Note: the PDK is modified. The flow below ran on ASAP7 with modified .lib files, in which the cells' delays, pin capacitances and power were randomly rescaled. The results are therefore not those of the original ASAP7. The other PDK files (.lef, .gds, wire RC) are unchanged.

===== src/rtl/irq_pkg.sv =====
// Shared constants for the interrupt flag controller: bus address of IF,
// source bit positions and the default number of implemented sources.
package irq_pkg;

    localparam int          NUM_SRC_DEFAULT = 5;
    localparam logic [15:0] IF_ADDR_DEFAULT = 16'hFF0F;

    typedef enum logic [2:0] {
        IRQ_VBLANK = 3'd0,
        IRQ_STAT   = 3'd1,
        IRQ_TIMER  = 3'd2,
        IRQ_SERIAL = 3'd3,
        IRQ_JOYPAD = 3'd4
    } irq_src_e;

endpackage


===== src/rtl/irq_flag_ctrl_if.sv =====
// CPU bus, peripheral request and CPU IRQ handshake signals of the flag controller.
// The master side is the CPU/peripheral world, the slave side is irq_flag_ctrl.
interface irq_flag_ctrl_if
    import irq_pkg::*;
#(
    parameter int NUM_SRC = NUM_SRC_DEFAULT
);

    logic [15:0]        A;
    logic [7:0]         D_IN;
    logic [7:0]         D_OUT;
    logic               D_OE;
    logic               RD;
    logic               WR;
    logic [NUM_SRC-1:0] PERIPH_IRQ;
    logic [7:0]         CPU_IRQ_ACK;
    logic [7:0]         CPU_IRQ_TRIG;

    modport master (
        output A, D_IN, RD, WR, PERIPH_IRQ, CPU_IRQ_ACK,
        input  D_OUT, D_OE, CPU_IRQ_TRIG
    );

    modport slave (
        input  A, D_IN, RD, WR, PERIPH_IRQ, CPU_IRQ_ACK,
        output D_OUT, D_OE, CPU_IRQ_TRIG
    );

endinterface


===== src/rtl/irq_edge_det.sv =====
// Vector rising-edge detector. History resets to all ones so a line that is
// already high when reset is released does not produce an event.
module irq_edge_det
    import irq_pkg::*;
#(
    parameter int WIDTH = 1
) (
    input  logic             CLK,
    input  logic             SYNC_RES,
    input  logic [WIDTH-1:0] sig,
    output logic [WIDTH-1:0] rise
);

    logic [WIDTH-1:0] hist;

    always_ff @(posedge CLK) begin
        if (SYNC_RES) begin
            hist <= '1;
        end else begin
            hist <= sig;
        end
    end

    assign rise = sig & ~hist;

endmodule


===== src/rtl/irq_flag_ctrl.sv =====
// Interrupt flag (IF) register: latches peripheral request edges, supports
// CPU read/write at IF_ADDR and per-bit clear by CPU acknowledge edges.
module irq_flag_ctrl
    import irq_pkg::*;
#(
    parameter int          NUM_SRC = NUM_SRC_DEFAULT,
    parameter logic [15:0] IF_ADDR = IF_ADDR_DEFAULT
) (
    input  logic             CLK,
    input  logic             SYNC_RES,
    irq_flag_ctrl_if.slave   bus
);

    logic [NUM_SRC-1:0] flags;
    logic [NUM_SRC-1:0] flags_nxt;
    logic [NUM_SRC-1:0] irq_rise;
    logic [NUM_SRC-1:0] ack_clr;
    logic [7:0]         ack_rise;
    logic [0:0]         wr_rise;
    logic               addr_hit;
    logic               wr_hit;
    logic               rd_hit;
    logic [7:0]         trig_val;
    logic [7:0]         rd_val;
    logic               unused_bits;

    irq_edge_det #(.WIDTH(NUM_SRC)) u_req_edge (
        .CLK      (CLK),
        .SYNC_RES (SYNC_RES),
        .sig      (bus.PERIPH_IRQ),
        .rise     (irq_rise)
    );

    irq_edge_det #(.WIDTH(8)) u_ack_edge (
        .CLK      (CLK),
        .SYNC_RES (SYNC_RES),
        .sig      (bus.CPU_IRQ_ACK),
        .rise     (ack_rise)
    );

    irq_edge_det #(.WIDTH(1)) u_wr_edge (
        .CLK      (CLK),
        .SYNC_RES (SYNC_RES),
        .sig      (bus.WR),
        .rise     (wr_rise)
    );

    assign addr_hit = (bus.A == IF_ADDR);
    assign wr_hit   = wr_rise[0] && addr_hit;
    assign rd_hit   = bus.RD && addr_hit;
    assign ack_clr  = ack_rise[NUM_SRC-1:0];

    // Later assignments win: write overrides hold, ack overrides write,
    // and a fresh request edge overrides everything.
    always_comb begin
        flags_nxt = flags;
        if (wr_hit) begin
            flags_nxt = bus.D_IN[NUM_SRC-1:0];
        end
        flags_nxt = (flags_nxt & ~ack_clr) | irq_rise;
    end

    always_ff @(posedge CLK) begin
        if (SYNC_RES) begin
            flags <= '0;
        end else begin
            flags <= flags_nxt;
        end
    end

    always_comb begin
        trig_val              = '0;
        trig_val[NUM_SRC-1:0] = flags;
        rd_val                = '1;
        rd_val[NUM_SRC-1:0]   = flags;
    end

    assign bus.CPU_IRQ_TRIG = trig_val;
    assign bus.D_OE         = rd_hit;
    assign bus.D_OUT        = rd_hit ? rd_val : 8'h00;

    // Upper data and ack bits only exist for bus width; they carry no state.
    assign unused_bits = ^{bus.D_IN, ack_rise};

endmodule


===== src/flat_wrapper.sv =====
// flat-port wrapper written by rule: the top's interface ports become plain ports
module irq_flag_ctrl_flat import irq_pkg::*;
#(
    parameter int          NUM_SRC = NUM_SRC_DEFAULT,
    parameter logic [15:0] IF_ADDR = IF_ADDR_DEFAULT
)
  (CLK, SYNC_RES, bus_A, bus_D_IN, bus_RD, bus_WR, bus_PERIPH_IRQ, bus_CPU_IRQ_ACK, bus_D_OUT, bus_D_OE, bus_CPU_IRQ_TRIG);
  irq_flag_ctrl_if #(.NUM_SRC(NUM_SRC)) bus_i ();
  input  logic CLK;
  input  logic SYNC_RES;
  input wire logic [$bits(bus_i.A)-1:0] bus_A;
  input wire logic [$bits(bus_i.D_IN)-1:0] bus_D_IN;
  input wire logic [$bits(bus_i.RD)-1:0] bus_RD;
  input wire logic [$bits(bus_i.WR)-1:0] bus_WR;
  input wire logic [$bits(bus_i.PERIPH_IRQ)-1:0] bus_PERIPH_IRQ;
  input wire logic [$bits(bus_i.CPU_IRQ_ACK)-1:0] bus_CPU_IRQ_ACK;
  output wire logic [$bits(bus_i.D_OUT)-1:0] bus_D_OUT;
  output wire logic [$bits(bus_i.D_OE)-1:0] bus_D_OE;
  output wire logic [$bits(bus_i.CPU_IRQ_TRIG)-1:0] bus_CPU_IRQ_TRIG;
  assign bus_i.A = bus_A;
  assign bus_i.D_IN = bus_D_IN;
  assign bus_i.RD = bus_RD;
  assign bus_i.WR = bus_WR;
  assign bus_i.PERIPH_IRQ = bus_PERIPH_IRQ;
  assign bus_i.CPU_IRQ_ACK = bus_CPU_IRQ_ACK;
  assign bus_D_OUT = bus_i.D_OUT;
  assign bus_D_OE = bus_i.D_OE;
  assign bus_CPU_IRQ_TRIG = bus_i.CPU_IRQ_TRIG;
  irq_flag_ctrl #(.NUM_SRC(NUM_SRC), .IF_ADDR(IF_ADDR)) u_core (.CLK(CLK), .SYNC_RES(SYNC_RES), .bus(bus_i));
endmodule

===== config.mk =====
export PLATFORM = asap7
export DESIGN_NAME = irq_flag_ctrl_flat
export DESIGN_NICKNAME = d
export VERILOG_FILES = /design/src/rtl/irq_pkg.sv /design/src/rtl/irq_flag_ctrl_if.sv /design/src/rtl/irq_edge_det.sv /design/src/rtl/irq_flag_ctrl.sv /design/src/flat_wrapper.sv
export SDC_FILE = /design/constraint.sdc
export NUM_CORES = 1
export LEC_CHECK = 0
export BC_NLDM_LIB_FILES = /design/modified/asap7sc7p5t_AO_RVT_FF_nldm_211120.lib /design/modified/asap7sc7p5t_INVBUF_RVT_FF_nldm_220122.lib /design/modified/asap7sc7p5t_OA_RVT_FF_nldm_211120.lib /design/modified/asap7sc7p5t_SIMPLE_RVT_FF_nldm_211120.lib /design/modified/asap7sc7p5t_SEQ_RVT_FF_nldm_220123.lib
export BUFFER_PORTS_ARGS = -buffer_cell BUFx2_ASAP7_75t_R
export CORE_ASPECT_RATIO = 1.1
export CORE_MARGIN = 1
export CORE_UTILIZATION = 43
export CORNER = BC
export DETAILED_ROUTE_END_ITERATION = 8
export GPL_TIMING_DRIVEN = 1
export PLACE_DENSITY = 0.87
export SLEW_MARGIN = 20
export SYNTH_ARGS = -nofsm -noshare
export SYNTH_HDL_FRONTEND = slang
export SYNTH_SLANG_ARGS = --single-unit

===== constraint.sdc =====
# times in ps, capacitances in fF
create_clock -name CLK -period 170 [get_ports CLK]
set_clock_uncertainty 5 [all_clocks]
set_input_delay 8.5 -clock CLK [delete_from_list [all_inputs] [get_ports CLK]]
set_output_delay 8.5 -clock CLK [all_outputs]
set_load 5 [all_outputs]

===== asap7_excerpts/config.mk =====
# Excerpt of asap7/config.mk
# The design's config.mk overrides what is set with ?=.
export DONT_USE_CELLS          = *x1p*_ASAP7* *xp*_ASAP7*
export DONT_USE_CELLS          += SDF* ICG*
export IO_PLACER_H             ?= M4
export IO_PLACER_V             ?= M5
export MIN_ROUTING_LAYER       ?= M2
export MIN_CLK_ROUTING_LAYER   ?= M4
export MAX_ROUTING_LAYER       ?= M7

===== asap7_excerpts/tech.lef =====
# Excerpt of asap7/lef/asap7_tech_1x_201209.lef
LAYER M1
  TYPE ROUTING ;
  DIRECTION VERTICAL ;
  PITCH 0.036 ;
  WIDTH 0.018 ;
END M1
LAYER M2
  TYPE ROUTING ;
  DIRECTION HORIZONTAL ;
  WIDTH 0.018 ;
  PITCH 0.045 0.036 ;
END M2
LAYER M3
  TYPE ROUTING ;
  DIRECTION VERTICAL ;
  PITCH 0.036 ;
  WIDTH 0.018 ;
END M3
LAYER M4
  TYPE ROUTING ;
  DIRECTION HORIZONTAL ;
  PITCH 0.048 ;
  WIDTH 0.024 ;
END M4
LAYER M5
  TYPE ROUTING ;
  DIRECTION VERTICAL ;
  PITCH 0.048 ;
  WIDTH 0.024 ;
END M5
LAYER M6
  TYPE ROUTING ;
  DIRECTION HORIZONTAL ;
  PITCH 0.064 ;
  WIDTH 0.032 ;
END M6
LAYER M7
  TYPE ROUTING ;
  DIRECTION VERTICAL ;
  PITCH 0.064 ;
  WIDTH 0.032 ;
  TYPE ROUTING ;
  DIRECTION VERTICAL ;
END M7
# Excerpt of asap7/lef/asap7sc7p5t_28_R_1x_220121a.lef
SITE asap7sc7p5t
  CLASS CORE ;
  SIZE 0.054 BY 0.270 ;
END asap7sc7p5t

===== asap7_excerpts/setRC.tcl =====
# Excerpt of asap7/setRC.tcl
# Resistance in kohm and capacitance in fF, per um of wire. Final timing uses extracted values instead.
set_layer_rc -layer M2 -resistance 4.62311E-02 -capacitance 1.84542E-01
set_layer_rc -layer M3 -resistance 3.63251E-02 -capacitance 1.53955E-01
set_layer_rc -layer M4 -resistance 2.03083E-02 -capacitance 1.89434E-01
set_layer_rc -layer M5 -resistance 1.93005E-02 -capacitance 1.71593E-01
set_layer_rc -layer M6 -resistance 1.18619E-02 -capacitance 1.76146E-01
set_layer_rc -layer M7 -resistance 1.25311E-02 -capacitance 1.47030E-01
set_wire_rc -signal -resistance 3.23151E-02 -capacitance 1.73323E-01
set_wire_rc -clock -resistance 5.13971E-02 -capacitance 1.44549E-01

===== asap7_excerpts/modified/cells.lib =====
/* modified .lib (not the original values) */
/* An excerpt, not the whole library; the values are the modified ones that the flow read. It holds,
   for a selection of cell families, the type with the most total area after synthesis (run 1). Some
   cells of the worst setup path after synthesis (run 1) are included. Delay tables are given for
   some arcs of that path, cut to the rows and columns near its slews and loads. The other tables
   are samples, cut to their first index points. All files have the units and conditions of the
   first. Other cells, attributes and tables are omitted. */
/* /design/modified/asap7sc7p5t_AO_RVT_FF_nldm_211120.lib (modified) */
library (asap7sc7p5t_AO_RVT_FF_nldm_211120) {
  delay_model : table_lookup;
  capacitive_load_unit (1,ff);
  leakage_power_unit : "1pW";
  time_unit : "1ps";
  voltage_unit : "1V";
  nom_voltage : 0.77;
  lu_table_template (delay_template_7x7_x1) {
    variable_1 : input_net_transition;
    variable_2 : total_output_net_capacitance;
  }
  power_lut_template (power_template_7x7_x1) {
    variable_1 : input_transition_time;
    variable_2 : total_output_net_capacitance;
  }
  cell (AO211x2_ASAP7_75t_R) {
    area : 0.23328;
    leakage_power () {
      value : 94.7994;
    }
    pin (Y) {
      direction : output;
      function : "(A1 * A2) + (B) + (C)";
      timing () {
        related_pin : "A1";
        timing_sense : positive_unate;
        timing_type : combinational;
        cell_rise (delay_template_7x7_x1) {
          index_1 ("5, 10");
          index_2 ("1.44, 2.88, 5.76");
          values ( \
            "16.3248, 18.4667, 22.0813", \
            "17.3439, 19.4964, 23.1079" \
          );
        }
      }
      internal_power () {
        related_pin : "C";
        when : "(!A1 * !A2 * !B)";
        rise_power (power_template_7x7_x1) {
          index_1 ("5, 10, 20");
          index_2 ("1.44, 2.88");
          values ( \
            "0.289908, 0.304146", \
            "0.273124, 0.286321", \
            "0.258005, 0.266626" \
          );
        }
      }
    }
    pin (A1) {
      direction : input;
      capacitance : 0.789242;
    }
    pin (A2) {
      direction : input;
      capacitance : 0.74788;
    }
    pin (B) {
      direction : input;
      capacitance : 0.713989;
    }
    pin (C) {
      direction : input;
      capacitance : 0.745811;
    }
  }
}
/* /design/modified/asap7sc7p5t_INVBUF_RVT_FF_nldm_220122.lib (modified) */
library (asap7sc7p5t_INVBUF_RVT_FF_nldm_211120) {
  lu_table_template (delay_template_7x7_x1) {
    variable_1 : input_net_transition;
    variable_2 : total_output_net_capacitance;
  }
  cell (BUFx2_ASAP7_75t_R) {
    area : 0.0729;
    leakage_power () {
      value : 33.9217;
    }
    pin (Y) {
      direction : output;
      function : "A";
      timing () {
        related_pin : "A";
        timing_sense : positive_unate;
        timing_type : combinational;
        cell_rise (delay_template_7x7_x1) {
          index_1 ("20, 40");
          index_2 ("2.88, 5.76");
          values ( \
            "22.5042, 27.2523", \
            "26.8934, 31.6572" \
          );
        }
      }
    }
    pin (A) {
      direction : input;
      capacitance : 0.640517;
    }
  }
  cell (INVx1_ASAP7_75t_R) {
    area : 0.04374;
    leakage_power () {
      value : 14.6773;
    }
    pin (Y) {
      direction : output;
      function : "!A";
      timing () {
        related_pin : "A";
        timing_sense : negative_unate;
        timing_type : combinational;
        cell_rise (delay_template_7x7_x1) {
          index_1 ("20, 40");
          index_2 ("5.76, 11.52, 23.04");
          values ( \
            "20.1262, 32.9049, 58.4402", \
            "26.0173, 38.9986, 64.636" \
          );
        }
      }
    }
    pin (A) {
      direction : input;
      capacitance : 0.594833;
    }
  }
}
/* /design/modified/asap7sc7p5t_SIMPLE_RVT_FF_nldm_211120.lib (modified) */
library (asap7sc7p5t_SIMPLE_RVT_FF_nldm_250407) {
  lu_table_template (delay_template_7x7) {
    variable_1 : input_net_transition;
    variable_2 : total_output_net_capacitance;
  }
  power_lut_template (power_template_7x7) {
    variable_1 : input_transition_time;
    variable_2 : total_output_net_capacitance;
  }
  cell (AND3x1_ASAP7_75t_R) {
    area : 0.08748;
    cell_leakage_power : 39.979;
    leakage_power () {
      value : 39.979;
    }
    pin (Y) {
      direction : output;
      function : "(A * B * C)";
      internal_power () {
        related_pin : "C";
        rise_power (power_template_7x7) {
          index_1 ("5, 10");
          index_2 ("0.72, 1.44, 2.88");
          values ( \
            "0.383852, 0.394277, 0.406856", \
            "0.372534, 0.382846, 0.395464" \
          );
        }
      }
    }
    pin (A) {
      direction : input;
      capacitance : 0.529191;
    }
    pin (B) {
      direction : input;
      capacitance : 0.496082;
    }
    pin (C) {
      direction : input;
      capacitance : 0.522788;
    }
  }
  cell (AND4x1_ASAP7_75t_R) {
    area : 0.10206;
    pin (Y) {
      direction : output;
      function : "(A * B * C * D)";
      timing () {
        related_pin : "D";
        timing_sense : positive_unate;
        timing_type : combinational;
        cell_rise (delay_template_7x7) {
          index_1 ("5, 10");
          index_2 ("0.72, 1.44, 2.88");
          values ( \
            "24.1256, 27.3591, 32.7823", \
            "24.7941, 28.0246, 33.441" \
          );
        }
      }
    }
    pin (A) {
      direction : input;
      capacitance : 0.532648;
    }
    pin (B) {
      direction : input;
      capacitance : 0.497226;
    }
    pin (C) {
      direction : input;
      capacitance : 0.49581;
    }
    pin (D) {
      direction : input;
      capacitance : 0.510345;
    }
  }
  cell (AND5x2_ASAP7_75t_R) {
    area : 0.2916;
    pin (Y) {
      direction : output;
      function : "(A * B * C * D * E)";
      timing () {
        related_pin : "E";
        timing_sense : positive_unate;
        timing_type : combinational;
        cell_rise (delay_template_7x7) {
          index_1 ("5, 10, 20, 40");
          index_2 ("5.76, 11.52");
          values ( \
            "40.2083, 50.3854", \
            "41.1237, 51.3047", \
            "42.5041, 52.6848", \
            "44.4779, 54.6776" \
          );
        }
      }
    }
    pin (A) {
      direction : input;
      capacitance : 0.88017;
    }
    pin (B) {
      direction : input;
      capacitance : 0.841266;
    }
    pin (C) {
      direction : input;
      capacitance : 0.867016;
    }
    pin (D) {
      direction : input;
      capacitance : 0.840043;
    }
    pin (E) {
      direction : input;
      capacitance : 0.83055;
    }
  }
  cell (NAND2x1_ASAP7_75t_R) {
    area : 0.08748;
    cell_leakage_power : 56.9578;
    leakage_power () {
      value : 56.9578;
    }
    pin (Y) {
      direction : output;
      function : "(!A) + (!B)";
    }
    pin (A) {
      direction : input;
      capacitance : 0.830815;
    }
    pin (B) {
      direction : input;
      capacitance : 0.832023;
    }
  }
  cell (NAND3x1_ASAP7_75t_R) {
    area : 0.16038;
    pin (Y) {
      direction : output;
      function : "(!A) + (!B) + (!C)";
      timing () {
        related_pin : "B";
        timing_sense : negative_unate;
        timing_type : combinational;
        cell_fall (delay_template_7x7) {
          index_1 ("20, 40, 80");
          index_2 ("5.76, 11.52");
          values ( \
            "15.1964, 23.9358", \
            "17.9576, 27.2135", \
            "21.8118, 32.6172" \
          );
        }
      }
    }
    pin (A) {
      direction : input;
      capacitance : 1.09392;
    }
    pin (B) {
      direction : input;
      capacitance : 1.06411;
    }
    pin (C) {
      direction : input;
      capacitance : 1.02673;
    }
  }
  cell (NOR2x1_ASAP7_75t_R) {
    area : 0.08748;
    cell_leakage_power : 30.2761;
    leakage_power () {
      value : 30.2761;
    }
    pin (Y) {
      direction : output;
      function : "(!A * !B)";
      timing () {
        related_pin : "A";
        timing_sense : negative_unate;
        timing_type : combinational;
        cell_rise (delay_template_7x7) {
          index_1 ("5, 10, 20");
          index_2 ("0.72, 1.44");
          values ( \
            "6.93307, 8.86336", \
            "8.1784, 10.1703", \
            "9.78279, 12.1577" \
          );
        }
      }
    }
    pin (A) {
      direction : input;
      capacitance : 1.12212;
    }
    pin (B) {
      direction : input;
      capacitance : 1.13732;
    }
  }
  cell (OR2x2_ASAP7_75t_R) {
    area : 0.08748;
    cell_leakage_power : 81.1672;
    leakage_power () {
      value : 81.1672;
    }
    pin (Y) {
      direction : output;
      function : "(A) + (B)";
      timing () {
        related_pin : "A";
        timing_sense : positive_unate;
        timing_type : combinational;
        cell_rise (delay_template_7x7) {
          index_1 ("5, 10, 20");
          index_2 ("1.44, 2.88, 5.76");
          values ( \
            "10.7128, 12.4793, 15.5933", \
            "11.8833, 13.6452, 16.7651", \
            "14.0894, 15.8513, 18.9628" \
          );
        }
      }
    }
    pin (A) {
      direction : input;
      capacitance : 0.602825;
    }
    pin (B) {
      direction : input;
      capacitance : 0.600644;
    }
  }
  cell (TIELOx1_ASAP7_75t_R) {
    area : 0.04374;
    cell_leakage_power : 0.56683;
    leakage_power () {
      value : 0.56683;
    }
    pin (L) {
      direction : output;
      function : "0";
    }
  }
}
/* /design/modified/asap7sc7p5t_SEQ_RVT_FF_nldm_220123.lib (modified) */
library (asap7sc7p5t_SEQ_RVT_FF_nldm_220123) {
  lu_table_template (delay_template_7x7) {
    variable_1 : input_net_transition;
    variable_2 : total_output_net_capacitance;
  }
  power_lut_template (passive_power_template_7x1) {
    variable_1 : input_transition_time;
  }
  cell (DFFHQNx1_ASAP7_75t_R) {
    area : 0.2916;
    leakage_power () {
      value : 76.856;
    }
    pin (QN) {
      direction : output;
      function : "IQN";
      timing () {
        related_pin : "CLK";
        timing_sense : non_unate;
        timing_type : rising_edge;
        cell_rise (delay_template_7x7) {
          index_1 ("5, 10");
          index_2 ("0.72, 1.44, 2.88");
          values ( \
            "39.1557, 43.02, 49.3382", \
            "40.9802, 44.7984, 51.1238" \
          );
        }
      }
    }
    pin (CLK) {
      direction : input;
      capacitance : 0.52723;
      internal_power () {
        when : "(!D * !QN)";
        fall_power (passive_power_template_7x1) {
          index_1 ("5, 10");
          values ( \
            "1.25549, 1.24536" \
          );
        }
      }
    }
    pin (D) {
      direction : input;
      capacitance : 0.627563;
    }
    ff (IQN,IQNN) {
      clocked_on : "CLK";
      next_state : "!D";
    }
  }
}

Results with the modified .lib:
# After elaboration in Yosys (flattened, before gate mapping)
# Cells that the tools add are included.
# Widths: inputs -> output; s select.
# totals
reg_bits	16
elab_cells	18
# classes
muxes	2
reduce_logical	2
eq_ne	1
bitwise	9
# ops
cell	n
$eq 16x16->1 const B	1
$and 5x5->5	3
$not 5->5	3
$mux 8	1
$mux 5	1
$or 5x5->5	1
$logic_and 1x1->1	2
$and 1x1->1	1
$not 1->1	1

# Logic depth before layout (Yosys ltp)
# Gate-level depths: netlist (run 1).
# logic_depth
word_depth	6
ltp_mapped	5

# Modules after synthesis
# From an unflattened synthesis (run 1), not the netlist that was laid out.
# hier_totals
cells_unflattened	111
area_unflattened_um2	14.493
# by_module_without_submodules
mod	instances	cells_per_inst	area_each_um2	seq_area_each_um2
irq_flag_ctrl	1	69	7.348	1.458
irq_edge_det (u_core.u_ack_edge)	1	24	3.966	2.333
irq_edge_det (u_core.u_req_edge)	1	15	2.624	1.458
irq_edge_det (u_core.u_wr_edge)	1	3	0.554	0.292

# Least setup slack after synthesis (run 1)
# OpenSTA, ideal clock, no wires.
# synth_timing
path_type	input-to-output
from	in bus_A[9]
to	out bus_D_OUT[5]
arrival_time_ps	143.4
required_time_ps	156.5
cell_stages	5
n_path_buf	1
path_slack_ps	13.1
path_cell_list	AND4x1 -> AND5x2 -> NAND3x1 -> INVx1 -> BUFx2
# synth_between
elab_chain_cells	3
# synth_lines
element	line	rtl
from (decl)	flat_wrapper.sv:11	input wire logic [$bits(bus_i.A)-1:0] bus_A;
$eq 16x16->1	irq_flag_ctrl.sv:48	assign addr_hit = (bus.A == IF_ADDR);
$logic_and 1x1->1	irq_flag_ctrl.sv:50	assign rd_hit = bus.RD && addr_hit;
via bus_D_OE	flat_wrapper.sv:18	output wire logic [$bits(bus_i.D_OE)-1:0] bus_D_OE;
$mux 8	irq_flag_ctrl.sv:80	assign bus.D_OUT = rd_hit ? rd_val : 8'h00;
to (decl)	flat_wrapper.sv:17	output wire logic [$bits(bus_i.D_OUT)-1:0] bus_D_OUT;
# The timed path passes the listed nets, and every way through them passes these cells.

# Worst setup path in the final report (run 1)
# layout_timing
from	in bus_A[9]
to	out bus_D_OUT[5]
# layout_between
elab_chain_cells	3
# layout_lines
element	line
$eq 16x16->1	irq_flag_ctrl.sv:48
$logic_and 1x1->1	irq_flag_ctrl.sv:50
$mux 8	irq_flag_ctrl.sv:80
# Every way passes these cells.

# The excerpt's cells in the synthesized netlist (run 1)
# synth_cell_usage
cell_type	n	area_um2
DFFHQNx1	16	4.666
AND3x1	15	1.312
AO211x2	5	1.166
OR2x2	11	0.962
AND4x1	9	0.919
BUFx2	8	0.583
NOR2x1	6	0.525
NAND2x1	5	0.437
INVx1	9	0.394
NAND3x1	2	0.321
AND5x2	1	0.292
TIELOx1	1	0.044
other types (2)	2	0.204
all cells	90	11.824

# Cell delays on the worst setup path before layout (run 1)
# OpenSTA, ideal clock, no wires.
# synth_launch
path_type	input-to-output
input_arrival_ps	8.5
# synth_arcs
cell_type	pins	edge_in_out	in_slew_ps	fanout	load_cap_fF	arc_delay_ps	t_out_ps
AND4x1	D->Y	rise->rise	0.0	1	0.83	24.0	32.5
AND5x2	E->Y	rise->rise	12.4	7	4.81	39.8	72.2
NAND3x1	B->Y	rise->fall	24.6	6	6.27	16.6	88.9
INVx1	A->Y	fall->rise	26.1	4	6.92	24.5	113.4
BUFx2	A->Y	rise->rise	38.2	1	5.00	30.0	143.4
# synth_path_end
arrival_time_ps	143.4
required_time_ps	156.5
path_slack_ps	13.1

Results with the modified .lib:
==> run_results.csv, run 1 <==
group,metric,value,unit
final_layout,fin_cells,215,
final_layout,n_antenna_cell,0,
power,p_int,0.327,mW
sta,min_period_over_period,94.8,%
sta,rsz0062_at_grt,"no",
floorplan,ios,58,
clocking,cts_resized,0,
logic_synthesis,avgSynthCellArea,0.131,um2
sta,fin_tns_setup,0,ps
clocking,cts_tree,"built",
logic_synthesis,seq_area_frac_synth,39.5,%
final_layout,synthToLayoutAreaGrowth,61.9,%
clocking,cts.path.max_buffers,2,
floorplan,die_width,7.00,um
logic_synthesis,ys_ff_latch,16,
placement,place_inst,173,
logic_synthesis,ys_top_cells_by_area,"DFFHQNx1, AND3x1, AO211x2",
global_route,grt_max_degree,16,
clocking,clock-sinks,16,
floorplan,die_y,7.50,um
placement,place.gp.congestion,0.479,
final_layout,finalInstanceArea,19.1,um2
setup_path,path_class,"primary input to output pin",
final_layout,mostFrequentLayoutCell,"BUFx2",
placement,port_buffers,48,
power,leakage,5.94,nW
placement,dpl.hpwl,216,um
logic_synthesis,netlist.area_leader.share,39.5,%
global_route,grt_pass1_wl,478,um
floorplan,row_count,20,
global_route,grt_overflow,0,
logic_synthesis,synth.distinct_cells,14,
setup_path,cp_max_fo,7,
sta,slew_headroom,83.6,%
sta,drv_slew,0,
power,p_sw_share,18.8,%
clocking,clk_pin_slew,23,ps
setup_path,cp.arrival,148,ps
power,power_frac_comb,19.4,%
sta,hold_viol,0,
sta,clock.fmax,6.20,GHz
drt,drc,0,
power,pwr-share-clk,17.0,%
worst_hold_path,min_path_type,"primary input to register",
drt,routed_via_density,5.38,
sta,fin_crit,161,ps
clocking,root_buffer,"BUFx2",
clocking,h-tree-depth,1,
logic_synthesis,synth_warnings,1,
sta,whs,0.469,ps
drt,final_antenna_net_count,0,
logic_synthesis,syn_area,11.8,um2
sta,setup_viol,0,
clocking,numCtsBuffers,3,
floorplan,initial_utilization,44.1,%
power,power.switching,0.0758,mW
global_route,grt_usage,6.98,%
job,drv_cap,0,
drt,drt_pre_antenna_iters,2,
power,power_per_cell_area,21000,mW/mm2
floorplan,die_area,52.5,um2
clocking,clk_latency,37,ps
drt,drtIter0Drc,12,
power,pwr-share-seq,63.7,%
power,power,0.402,mW
setup_path,cp-end-kind,"output pin",
run_status,status,"finished clean",
placement,postPlaceCellArea,16.1,um2
floorplan,core-area,26.8,um2
final_layout,num-nets-final,218,
sta,max_slew.worst_pin.slew,52.3,ps
drt,wl_per_cell,1.32,um
drt,vias,1157,
final_layout,layout-drive-gt1-share,62.9,%
logic_synthesis,synthCells,90,
setup_path,startpoint_type,"primary input",
final_layout,final_cell_mix,"BUFx2, DFFHQNx1, AND3x1, OR2x2",
power,peakVddDrop,9.58,mV
logic_synthesis,yosysTopAreaCell,"DFFHQNx1",
setup_path,cp.required,157,ps
drt,drt-total-wl,283,um
global_route,grt_pass1_vias,1261,
## per-stage QoR
step | setup WS, ps | util (%)
final | 8.83 | 71.4
after global placement | 11.0 | 59.9
after global routing | 4.87 | 71.4
after CTS | 8.48 | 71.1
after detailed placement | 8.65 | 59.9
after floorplan | 13.1 | -
## state kept, by name, summed over array words and instances (netlist names)
| signal | flops |
|---|---|
| u_core.flags | 5 |
| u_core.u_ack_edge.hist | 5 |
| u_core.u_req_edge.hist | 5 |
| u_core.u_wr_edge.hist | 1 |
## cell families (layout without fill, tap and decap cells)
group / after synthesis / in the layout / share of synthesized area [%]
flip-flops: 16 / 16 / 39.5
AND/OR/NAND/NOR: 51 / 51 / 42.0
AO/OA/AOI/OAI: 5 / 5 / 9.86
buffers and inverters: 17 / 100 / 8.26
other: 1 / 3 / 0.370
## cell usage after synthesis, drive strengths merged
cell	n
AND3	15
AND5	1
AO211	5
NOR2	6
NAND3	2
TIELO	1
NAND2	5
DFFHQN	16
INV	9
BUF	8
AND4	10
AND2	1
OR2	11
## worst max-delay path, stage by stage
cell     delay, ps
BUFx2           11
AND4x1          25
AND5x2          41
NAND3x1         18
INVx1           16
BUFx2           26
## path summary, 6_finish.rpt
check / start / to / slack (ps) / cells after the start
worst max-delay path: bus_A[9] / bus_D_OUT[5] / 9 / 6
worst min-delay path: bus_PERIPH_IRQ[0] / u_core.flags[0] / 0.5 / 4
worst max register to register: u_core.u_ack_edge.hist[2] / u_core.flags[2] / 44 / 4
worst min register to register: u_core.u_req_edge.hist[0] / u_core.flags[0] / 40 / 2
## power groups by stage
stage / logic (mW) / registers (mW) / clock network, mW
2_1_floorplan: 0.0331 / 0.265 / 0
3_3_place_gp: 0.0553 / 0.265 / 0
3_5_place_dp: 0.0564 / 0.265 / 0
4_1_cts: 0.0766 / 0.256 / 0.0681
5_1_grt: 0.0808 / 0.257 / 0.0731
6_report: 0.0779 / 0.256 / 0.0683
## per-layer routing
| layer | up-vias | routed length [um] | track usage, % | part of all wire (%) |
|---|---|---|---|---|
| M1 | 469 | - | - | - |
| M2 | 563 | 88 | 12.4 | 31 |
| M3 | 88 | 134 | 14.5 | 47 |
| M4 | 37 | 28 | 1.90 | 9.9 |
| M5 | 0 | 32 | 5.29 | 11 |
| M6 | 0 | 0 | 0 | 0 |
| M7 | - | 0 | 0 | 0 |
## cell type report
type	count	area, um2
Tap cell	40	1.17
Fill cell	137	7.68
Tie cell	3	0.131
Multi-Input combinational cell	56	6.14
Inverter	9	0.394
Sequential cell	16	4.67
Timing Repair Buffer	88	6.43
Clock buffer	3	0.219
## timing repair
| action | 4_1_cts | 5_1_grt |
|---|---|---|
| hold buffers | 38 | 1 |
| endpoints found under the hold margin | 16 | 1 |
| setup buffers | 0 | 0 |
(Power assumes the default switching activity.)
==> run 2, diff against run 1 <==
--- a/config.mk
+++ b/config.mk
@@ -13,7 +13,7 @@
 export CORNER = BC
 export DETAILED_ROUTE_END_ITERATION = 8
 export GPL_TIMING_DRIVEN = 1
-export PLACE_DENSITY = 0.87
+export PLACE_DENSITY = 0.79
 export SLEW_MARGIN = 20
 export SYNTH_ARGS = -nofsm -noshare
 export SYNTH_HDL_FRONTEND = slang
Results with the modified .lib:
==> run 2 against run 1 <==
Effect of this change: utilization is 0.38 points higher; register-to-register slack worse by 3 ps; total power is 8.1% higher; sequential power hardly changed; flip-flop and latch count stayed put; largest cell class unchanged; die area stayed put; wire length is 1.4% higher.
==> run_results.csv, run 2 (synthesis gave the netlist of run 1 again) <==
group,metric,value,unit
setup_path,cp_slowest_stage_delay,42,ps
sta,clock.fmax,6.22,GHz
global_route,grt_pass1_vias,1214,
clocking,cts.path.max_buffers,2,
clocking,h-tree-depth,1,
placement,place_inst,173,
final_layout,fin_cells,215,
power,power_per_cell_area,22600,mW/mm2
global_route,grt_max_degree,16,
sta,max_slew.worst_pin.slew,51.7,ps
clocking,clock-sinks,16,
placement,dpl.hpwl,208,um
worst_hold_path,min_path_type,"primary input to register",
final_layout,final_cell_mix,"BUFx2, DFFHQNx1, AND3x1, OR2x2",
setup_path,path_class,"primary input to output pin",
final_layout,multi_input_area,6.14,um2
final_layout,mostFrequentLayoutCell,"BUFx2",
setup_path,crit_chain,"BUFx2, AND4x1, AND5x2, NAND3x1, INVx1, BUFx2",
drt,drt_pre_antenna_iters,2,
clocking,numCtsBuffers,3,
drt,routed_via_density,5.26,
setup_path,cp_top_family,"simple AND/OR/NAND/NOR gates",
floorplan,die_y,7.50,um
floorplan,row_count,20,
sta,slew_headroom,83.8,%
clocking,root_buffer,"BUFx2",
sta,fin_crit,161,ps
setup_path,startpoint_type,"primary input",
clocking,cts_tree,"built",
job,drv_cap,0,
setup_path,cp_max_fo,7,
final_layout,regArea,4.67,um2
sta,hold_viol,0,
final_layout,num-nets-final,217,
setup_path,slowest_stage,"AND5x2",
power,power,0.435,mW
floorplan,initial_utilization,44.1,%
sta,rsz0062_at_grt,"no",
run_status,status,"finished clean",
floorplan,core-area,26.8,um2
setup_path,cp_common_cell,"BUFx2",
sta,min_period_over_period,94.5,%
clocking,clk_latency,38,ps
floorplan,ios,58,
final_layout,reg_top3,"u_core.flags (5), u_core.u_ack_edge.hist (5), u_core.u_req_edge.hist (5)",
power,peakVddDrop,10.8,mV
placement,port_buffers,48,
clocking,clk_pin_slew,25,ps
placement,place_ws,9.50,ps
final_layout,layout-drive-gt1-share,62.9,%
setup_path,path_buf_inv,3,
floorplan,die_width,7.00,um
drt,wl_per_cell,1.33,um
drt,drt-total-wl,287,um
power,leakage,5.98,nW
final_layout,nFillCells,140,
clocking,cts_setup_buffers,0,
final_layout,n_antenna_cell,0,
floorplan,die_area,52.5,um2
setup_path,cp.required,157,ps
setup_path,cp-end-kind,"output pin",
final_layout,synthToLayoutAreaGrowth,62.8,%
global_route,grt_usage,7.04,%
global_route,grt_pass1_wl,480,um
drt,drtIter0Drc,15,
sta,setup_viol,0,
sta,drv_slew,0,
placement,place.gp.congestion,0.464,
setup_path,cp.arrival,147,ps
global_route,grt_overflow,0,
drt,drc,0,
drt,vias,1131,
drt,final_antenna_net_count,0,
sta,setup_slack,9.33,ps
sta,fin_tns_setup,0,ps
run 2: cell count changes in the layout (fill, tap and decap cells not counted):
cell	before	now
BUFx2	90	89
BUFx8	0	1
run 2: repair_timing:
action,in CTS,in global routing
hold buffers,38,0
hold endpoints to repair,16,0
gates resized for setup,0,0
run 2: per-stage QoR:
| stage | hold slack (ps) | instance area, um2 | utilization (%) |
|---|---|---|---|
| floorplan | 3.21 | 11.9 | - |
| global placement | 17.6 | 16.1 | 59.9 |
| detailed placement | 17.6 | 16.1 | 59.9 |
| CTS | 4.82 | 19.2 | 71.7 |
| global route | 3.57 | 19.2 | 71.7 |
| finish | 4.86 | 19.2 | 71.7 |
run 2: metal layers:
layer	up-vias	track usage, %	routed length (um)
M5	0	4.90	32
M6	0	0	0
M1	468	-	-
M3	78	16.0	148
M4	39	2.14	24
M2	546	11.1	82
M7	-	0	0
run 2: worst paths after layout:
path	start	endpoint	slack [ps]	depth (start not counted)
max	bus_A[9]	bus_D_OUT[6]	9	6
min	bus_A[12]	u_core.flags[2]	5	4
max reg2reg	u_core.u_ack_edge.hist[1]	u_core.flags[1]	41	4
min reg2reg	u_core.u_req_edge.hist[2]	u_core.flags[2]	40	2
run 2: cell type report:
| cell class | instances | share of cell area [%] |
|---|---|---|
| tie | 3 | 0.682 |
| sequential | 16 | 24.2 |
| clock buffer | 4 | 2.05 |
| inverter | 9 | 2.05 |
| tap | 40 | 6.06 |
| timing repair buffer | 87 | 33.0 |
| multi-input combinational | 56 | 31.9 |
run 2: worst register-to-register path: stages (launching register included):
cell and delay (ps):
DFFHQNx1 45, NAND2x1 11, AND3x1 21, AND4x1 26, AO211x2 15
run 2: report_power, final:
group | total (mW) | switching (mW) | leakage [nW] | internal, mW
clock | 0.101 | 0.0481 | 0.110 | 0.0533
sequential | 0.256 | 0.00313 | 1.19 | 0.253
combinational | 0.0775 | 0.0297 | 4.68 | 0.0479
total | 0.435 | 0.0809 | 5.98 | 0.354
==> run 3, diff against run 2 <==
==> constraint.sdc (replaced) <==
# times in ps, capacitances in fF
create_clock -name CLK -period 170 [get_ports CLK]
set_clock_uncertainty 5 [all_clocks]
set_input_delay 34 -clock CLK [delete_from_list [all_inputs] [get_ports CLK]]
set_output_delay 34 -clock CLK [all_outputs]
set_load 5 [all_outputs]
Results with the modified .lib:
==> run 3 against run 2 <==
Effect of this change: the flow now finishes with violations (negative setup slack); via count is 8.8% lower; combinational power down 16%; sequential power barely moved; non-clock buffer count is 24 lower; critical endpoint is now bus_D_OUT[1]; largest power group unchanged.
==> run_results.csv, run 3 (synthesis gave the netlist of run 1 again) <==
group,metric,value,unit
worst_hold_path,min_path_type,"primary input to register",
final_layout,finalInstanceArea,18.3,um2
setup_path,cp_num_cells,6,
floorplan,initial_utilization,44.1,%
worst_hold_path,hold_start,"bus_WR",
drt,drt-total-wl,253,um
drt,wl_per_cell,1.32,um
global_route,grt_overflow,0,
final_layout,nFillCells,156,
power,peakVddDrop,10.0,mV
final_layout,reg_top3,"u_core.flags (5), u_core.u_ack_edge.hist (5), u_core.u_req_edge.hist (5)",
sta,max_slew.worst_pin.slew,40.1,ps
floorplan,die_width,7.00,um
run_status,violations,"negative setup slack",
worst_hold_path,min_to,"u_core.u_wr_edge.hist",
clocking,cts_setup_buffers,0,
final_layout,n_antenna_cell,0,
sta,fin_crit,185,ps
clocking,cts.path.max_buffers,2,
drt,drtIter0Drc,0,
final_layout,mostFrequentLayoutCell,"BUFx2",
setup_path,path_class,"primary input to output pin",
global_route,grt_pass1_vias,1048,
final_layout,fin_cells,191,
power,leakage,6.03,nW
final_layout,final_cell_mix,"BUFx2, DFFHQNx1, AND3x1, BUFx3, OR2x2",
placement,postPlaceCellArea,16.5,um2
placement,port_buffers,48,
final_layout,multi_input_area,6.27,um2
setup_path,reg2regPathDepth,4,
setup_path,cp.arrival,146,ps
setup_path,slowest_stage,"AND5x2",
setup_path,startpoint_type,"primary input",
clocking,clk_pin_slew,25,ps
drt,final_antenna_net_count,0,
final_layout,layout-drive-gt1-share,58.3,%
final_layout,synthToLayoutAreaGrowth,54.5,%
final_layout,regArea,4.67,um2
global_route,grt_usage,6.16,%
setup_path,cp-end-kind,"output pin",
sta,rsz0062_at_grt,"yes",
sta,min_period_over_period,109,%
drt,drt_pre_antenna_iters,1,
sta,clock.fmax,5.42,GHz
floorplan,die_area,52.5,um2
job,drv_cap,0,
setup_path,cp.required,131,ps
run_status,status,"finished with violations",
global_route,grt_max_degree,13,
placement,place.gp.congestion,0.494,
drt,routed_via_density,5.40,
sta,slew_headroom,87.5,%
sta,drv_slew,0,
power,power_per_cell_area,23100,mW/mm2
placement,dpl.hpwl,213,um
setup_path,cp_top_family,"simple AND/OR/NAND/NOR gates",
clocking,clk_latency,38,ps
setup_path,cp_slowest_stage_delay,30,ps
floorplan,ios,58,
worst_hold_path,hold_path_depth,3,
placement,place_ws,-19.0,ps
floorplan,core-area,26.8,um2
floorplan,die_y,7.50,um
setup_path,crit_chain,"BUFx6f, AND4x1, AND5x2, NAND3x2, NOR2x1, BUFx3",
sta,setup_viol,9,
sta,hold_viol,0,
clocking,h-tree-depth,1,
clocking,cts_tree,"built",
setup_path,timing.rr.end,"u_core.flags[4]",
setup_path,worstReg2RegStart,"u_core.u_ack_edge.hist[4]",
global_route,grt_pass1_wl,423,um
setup_path,path_buf_inv,2,
clocking,numCtsBuffers,3,
sta,setup_slack,-14.5,ps
final_layout,num-nets-final,193,
clocking,root_buffer,"BUFx2",
drt,vias,1031,
drt,drc,0,
clocking,clock-sinks,16,
floorplan,row_count,20,
setup_path,r2r_setup_slack,45,ps
placement,place_inst,176,
setup_path,cp_max_fo,6,
final_layout,utilization,68.1,%
-- run 3: routing by layer --
layer  track usage, %  wire length, um  up-vias
M1                  -                -      420
M2               11.2               89      521
M3               12.1              114       67
M4               3.40               32       23
M5               3.63               17        0
M6                  0                0        0
M7                  0                0        -
-- run 3: tightest hold or removal path, stage by stage --
cell and delay [ps]:
BUFx2 12, BUFx2 15, OR2x2 12
-- run 3: worst max-delay path by stage --
stage,slack (ps),endpoint,from
2_1_floorplan,-6,bus_D_OUT[5],bus_A[9]
3_3_place_gp,-17,bus_D_OUT[0],bus_A[9]
3_5_place_dp,-19,bus_D_OUT[1],bus_A[9]
4_1_cts,-14,bus_D_OUT[1],bus_A[2]
5_1_grt,-18,bus_D_OUT[1],bus_A[2]
6_report,-15,bus_D_OUT[1],bus_A[2]
-- run 3: where the power goes --
group | switching (mW) | leakage, nW | internal [mW] | total, mW
Clock | 0.0472 | 0.110 | 0.0533 | 0.101
Combinational | 0.0257 | 4.72 | 0.0396 | 0.0652
Sequential | 0.00309 | 1.19 | 0.253 | 0.256
Total | 0.0760 | 6.03 | 0.346 | 0.422
-- run 3: timing repair --
action / 4_1_cts / 5_1_grt
hold buffers: 9 / 2
resized for setup: 22 / 4
hold endpoints to repair: 9 / 2
setup endpoints to repair: 9 / 9
pin swaps: 4 / 0
-- run 3: area by class of cell --
| cell class | instances | area share [%] |
|---|---|---|
| multi-input combinational | 56 | 34.3 |
| timing repair buffer | 63 | 28.5 |
| sequential | 16 | 25.5 |
| tap | 40 | 6.38 |
| inverter | 9 | 2.39 |
| clock buffer | 4 | 2.15 |
| tie | 3 | 0.718 |
-- run 3: through the flow --
step                hold WS [ps]  total power, mW  setup TNS [ps]
floorplan                   28.7            0.298           -19.2
global placement            41.1            0.322            -211
detailed placement          41.5            0.322            -223
CTS                        0.313            0.421            -108
global route                12.3            0.430            -136
finish                      13.4            0.422            -110
